File: config.mk
export PLATFORM = ihp-sg13g2
export DESIGN_NAME = player_sequencer
export DESIGN_NICKNAME = d
export VERILOG_FILES = /design/src/rtl/player_sequencer.sv
export SDC_FILE = /design/constraint.sdc
export NUM_CORES = 1
export LEC_CHECK = 0
export BUFFER_PORTS_ARGS = -buffer_cell sg13g2_buf_4
export CAP_MARGIN = 15
export CELL_PAD_IN_SITES_DETAIL_PLACEMENT = 0
export CELL_PAD_IN_SITES_GLOBAL_PLACEMENT = 2
export CORE_ASPECT_RATIO = 1.1
export CORE_MARGIN = 22
export CORE_UTILIZATION = 34
export CTS_CLUSTER_SIZE = 5
export DETAILED_ROUTE_END_ITERATION = 16
export PLACE_DENSITY = 0.79
export SLEW_MARGIN = 20
export SYNTH_ARGS = -nofsm -noshare
export SYNTH_HDL_FRONTEND = slang
export SYNTH_SLANG_ARGS = --single-unit
File: constraint.sdc
create_clock -name clk -period 1.4 [get_ports clk]
set_input_delay 0.28 -clock clk [delete_from_list [all_inputs] [get_ports clk]]
set_output_delay 0.28 -clock clk [all_outputs]
set_load 0.05 [all_outputs]
File: src/rtl/player_sequencer.sv
// player_sequencer
// ----------------
// Note sequencer for the music player. Walks a synchronous note ROM one
// track at a time, times each note's duration in units of TICK_DIV clock
// cycles, and drives pitch / tone enable to the tone generator. Track
// selection follows rising edges of the debounced next/prev buttons.
//
// Ports:
//   clk        in   clock
//   reset      in   synchronous, active-high reset
//   play       in   1 = play, 0 = pause (level from the play/pause FSM)
//   next_btn   in   debounced level; rising edge selects the next track
//   prev_btn   in   debounced level; rising edge selects the previous track
//   rom_addr   out  {track, note_idx}, combinational from registers
//   rom_data   in   {pitch[9:4], dur[3:0]}, valid one cycle after rom_addr;
//                   dur == 0 marks the end of a track
//   pitch_out  out  registered pitch of the current note
//   tone_en    out  high only while a note is sounding
//   track      out  current track index
//   note_idx   out  current note index within the track
//   dbg_state  out  current FSM state (FETCH=0, LOAD=1, PLAY=2, PAUSED=3)
//
// ROM access: rom_addr is held constant throughout FETCH; the ROM registers
// it at the edge ending FETCH and the word is captured at the edge ending
// LOAD. Every note therefore costs two silent cycles before it sounds.

module player_sequencer #(
    parameter int TICK_DIV = 4,
    parameter int TRACK_W  = 2,
    parameter int NOTE_W   = 6
) (
    input  logic                      clk,
    input  logic                      reset,
    input  logic                      play,
    input  logic                      next_btn,
    input  logic                      prev_btn,
    output logic [TRACK_W+NOTE_W-1:0] rom_addr,
    input  logic [9:0]                rom_data,
    output logic [5:0]                pitch_out,
    output logic                      tone_en,
    output logic [TRACK_W-1:0]        track,
    output logic [NOTE_W-1:0]         note_idx,
    output logic [1:0]                dbg_state
);

    localparam int PRE_W = (TICK_DIV > 2) ? $clog2(TICK_DIV) : 1;
    localparam logic [PRE_W-1:0] PRE_LAST = PRE_W'(TICK_DIV - 1);

    typedef enum logic [1:0] {
        S_FETCH  = 2'd0,
        S_LOAD   = 2'd1,
        S_PLAY   = 2'd2,
        S_PAUSED = 2'd3
    } state_t;

    state_t                     state_q;
    logic [TRACK_W-1:0]         track_q;
    logic [NOTE_W-1:0]          note_idx_q;
    logic [5:0]                 pitch_q;
    logic [3:0]                 dur_cnt_q;
    logic [PRE_W-1:0]           presc_q;
    logic                       tone_en_q;
    logic                       next_q;
    logic                       prev_q;

    logic                       next_rise;
    logic                       prev_rise;
    logic                       trk_evt;
    logic                       note_done;
    logic [5:0]                 rom_pitch;
    logic [3:0]                 rom_dur;
    logic [TRACK_W+NOTE_W-1:0]  pos_next;

    assign next_rise = next_btn & ~next_q;
    assign prev_rise = prev_btn & ~prev_q;
    // Simultaneous next and prev cancel each other out.
    assign trk_evt   = next_rise ^ prev_rise;

    assign rom_pitch = rom_data[9:4];
    assign rom_dur   = rom_data[3:0];

    // Last prescaler tick of the last duration unit of the sounding note.
    assign note_done = (presc_q == PRE_LAST) && (dur_cnt_q == 4'd1);

    // Advancing the concatenated position wraps the note index into the
    // next track exactly like an end marker does.
    assign pos_next  = {track_q, note_idx_q} + (TRACK_W + NOTE_W)'(1);

    always_ff @(posedge clk) begin
        if (reset) begin
            state_q    <= S_FETCH;
            track_q    <= '0;
            note_idx_q <= '0;
            pitch_q    <= '0;
            dur_cnt_q  <= '0;
            presc_q    <= '0;
            tone_en_q  <= 1'b0;
            next_q     <= 1'b0;
            prev_q     <= 1'b0;
        end else begin
            next_q <= next_btn;
            prev_q <= prev_btn;

            if (trk_evt) begin
                // Track change wins over note advance and end marker.
                track_q    <= next_rise ? track_q + TRACK_W'(1)
                                        : track_q - TRACK_W'(1);
                note_idx_q <= '0;
                state_q    <= S_FETCH;
                tone_en_q  <= 1'b0;
            end else begin
                case (state_q)
                    S_FETCH: begin
                        state_q   <= S_LOAD;
                        tone_en_q <= 1'b0;
                    end

                    S_LOAD: begin
                        if (rom_dur != 4'd0) begin
                            pitch_q   <= rom_pitch;
                            dur_cnt_q <= rom_dur;
                            presc_q   <= '0;
                            state_q   <= play ? S_PLAY : S_PAUSED;
                            tone_en_q <= play;
                        end else begin
                            note_idx_q <= '0;
                            track_q    <= track_q + TRACK_W'(1);
                            state_q    <= S_FETCH;
                            tone_en_q  <= 1'b0;
                        end
                    end

                    S_PLAY: begin
                        // The cycle spent in PLAY always counts toward the
                        // note, even the one in which play drops; timing
                        // freezes only once PAUSED is reached.
                        if (presc_q == PRE_LAST) begin
                            presc_q <= '0;
                            if (!note_done) begin
                                dur_cnt_q <= dur_cnt_q - 4'd1;
                            end
                        end else begin
                            presc_q <= presc_q + PRE_W'(1);
                        end

                        if (note_done) begin
                            {track_q, note_idx_q} <= pos_next;
                            state_q   <= S_FETCH;
                            tone_en_q <= 1'b0;
                        end else if (!play) begin
                            state_q   <= S_PAUSED;
                            tone_en_q <= 1'b0;
                        end else begin
                            tone_en_q <= 1'b1;
                        end
                    end

                    S_PAUSED: begin
                        if (play) begin
                            state_q   <= S_PLAY;
                            tone_en_q <= 1'b1;
                        end else begin
                            tone_en_q <= 1'b0;
                        end
                    end

                    default: begin
                        state_q   <= S_FETCH;
                        tone_en_q <= 1'b0;
                    end
                endcase
            end
        end
    end

    assign rom_addr  = {track_q, note_idx_q};
    assign pitch_out = pitch_q;
    assign tone_en   = tone_en_q;
    assign track     = track_q;
    assign note_idx  = note_idx_q;
    assign dbg_state = state_q;

endmodule

==> results by group <==
Outcome
  • Status: finished, final reports clean

Logic synthesis
  • Syn Area/Cell: 15.37 um^2
  • Top cells by area, synth: dfrbpq_1 46%, o21ai_1 7.1%, a21oi_1 6.1%, nand2b_1 3.7%, nand3_1 3.4%
  • Prevailing post-synth register cell: dfrbpq_1
  • Synth top cells by count: 25 x dfrbpq_1, 21 x o21ai_1, 18 x a21oi_1, 12 x nand2_1
  • Register area share after synthesis: 0.4555
  • Post-synth top area cell: dfrbpq_1
  • Post-synth top area share: 0.4555
  • Synth Cell Area: 0.002689 mm^2
  • Most frequent cell after synthesis: dfrbpq_1
  • Warnings from Yosys: 1
  • Synthesized flop and latch total: 25
  • Post-synthesis cell type count: 35
  • Synth Instances: 175

Clock network
  • Post-CTS Resized: 0
  • Latest clock arrival within the worst-skew pair: around 190 ps
  • Clock slew at reported path FFs: 50 ps
  • Clock sinks: 25
  • Setup bufs post-CTS: 0
  • H-tree depth: 2
  • CTS tree: done
  • Clock root buffer: buf_4
  • Total CTS buffers: 5
  • CTS Hold Bufs: 0
  • CTS Buffer Depth: 2

Place
  • IO Port Bufs: 39
  • Hpwl dp: 4543 um
  • Area after DPL: 0.003377 mm^2
  • Final Wtd Congestion: 0.5090
  • Post-Place Worst Slack: slightly above 80 ps

GRT
  • Number of antenna violations at the first check in global routing: 0
  • First-pass GRT wire length: between 8000 and 9000 um
  • Vias in the first global route: around 1400
  • Overflow after GRT: 0
  • Largest net degree at the start of global routing: 9
  • GRT Util Overall: 0.04402

Timing
  • Worst-case clock skew: 0.9087 ps
  • Slew Limit Headroom: 0.8561
  • Final hold vios: 0
  • Max-fanout violation count: 0
  • Tcrit/Tclk final: 0.8494
  • Fmax: approximately 0.84 GHz
  • Setup tns final: 0 ps
  • Crit path time final: around 1200 ps
  • Worst Tran Pin Value: 360.7 ps
  • Fin. max-slew vios: 0
  • Unrepaired setup endpoints after global routing: no
  • Setup ws final: 210.8 ps
  • Final number of setup-violating endpoints: 0

Route
  • Via/cell ratio: 5.380
  • Pre-antenna DRT Iters: 4
  • DRT iter0 DRCs: 66
  • Routed via count: between 1000 and 1500
  • Routed Antenna Nets: 0
  • Drt drc: 0
  • Final WL: 5507 um
  • DR WL/cell: approximately 22 um

Floorplanning
  • Core area: approximately 0.0077 mm^2
  • DIE WIDTH: 128.8 um
  • Die Area: 0.01768 mm^2
  • DIE HEIGHT: between 100 and 150 um
  • Placement Rows: 24
  • Top Ports: 40
  • Well-Tap Cells: 0
  • Starting Density: 0.3509

Power
  • LEAKAGE: roughly 280 nW
  • Power Density: 463.3 mW/mm^2
  • Tot Pwr: 1.605 mW
  • Peak VDD IR: 4248 uV

Finish
  • Final nets: between 200 and 300
  • Share of layout cells above drive strength 1: 0.2204
  • Fillers: 484
  • Area Growth Syn to Fin: 28.88%
  • Design Area, Final: 0.003466 mm^2
  • Final Util: 0.4522
  • # diodes: 0

Critical path
  • CP required: between 1000 and 1500 ps
  • Crit start category: flip-flop
  • Worst Path Max Fanout: 8
  • Critical path endpoint category: flip-flop
  • WS Path Type: flip-flop to flip-flop
  • Arr. time, crit path: 1270 ps

Min path
  • Worst Hold Class: input port to flip-flop

Job
  • Max Cap Viol: 0
## through the flow
step           hold slack [ps]  instances
6_report                 240.4        245
3_3_place_gp             291.7        237
4_1_cts                  230.5        245
2_1_floorplan            282.6        199
3_5_place_dp             300.5        237
5_1_grt                  222.7        245
## worst max-delay path, cell delays in order, from the launching register on
cell and delay, ps:
dfrbpq_1 230, nand2b_2 130, or4_1 320, a22oi_1 180, or3_1 120, and3_1 110
## sequential cells by signal (all words and copies together), names as in the netlist
| signal | flops |
|---|---|
| dbg_state | 2 |
| next_q | 1 |
| track | 2 |
| tone_en | 1 |
| dur_cnt_q | 4 |
| presc_q | 2 |
| prev_q | 1 |
| pitch_out | 6 |
| note_idx | 6 |
## worst paths after layout
path / startpoint / end / slack (ps) / cells after the start
max: dbg_state[0] / track[0] / 210 / 5
min: prev_btn / prev_q / 240 / 2
max reg2reg: dbg_state[0] / track[0] / 210 / 5
min reg2reg: pitch_out[4] / pitch_out[4] / 310 / 2
## power breakdown
part	total [mW]	switching [mW]	internal, mW
clock	0.292	0.153	0.138
sequential	1.03	0.0241	1.01
combinational	0.281	0.162	0.119
## cells by family after synthesis
logic type,Yosys count,share of synthesized area
DFF,25,0.4555
and+or+nand+nor,77,0.2773
buffers and inverters,21,0.07018
AOI/OAI and AO/OA,46,0.1646
other,1,0.002699
xor gates and xnor gates,3,0.01619
muxes,2,0.01350
## cell usage in the layout (no fill, tap or decap), types with 5 or more instances in the layout
master,n
buf_4,44
a21oi_1,18
o21ai_1,21
nand3b_1,5
nor2_1,9
inv_1,9
buf_1,13
nand2b_1,11
nand3_1,10
nand2_1,12
nor2b_1,6
dfrbpq_1,25
tiehi,25
## layer usage
layer   up-vias  GRT usage  routed length (um)
Metal1      732          -                   -
Metal2      574     0.1087                3000
Metal3       12    0.07094                2426
Metal4        0          0                  80
Metal5        -          0                   0
## layout make-up
cell class | count | area [um^2] | share of cell area
timing repair buffer | 53 | 669.5 | 0.1932
inverter | 6 | 32.66 | 0.009424
sequential | 25 | 1225 | 0.3534
clock buffer | 5 | 72.58 | 0.02094
tie | 25 | 181.4 | 0.05236
clock inverter | 3 | 16.33 | 0.004712
multi-input combinational | 128 | 1268 | 0.3660
No activity file was read; power rests on OpenSTA's default activity.
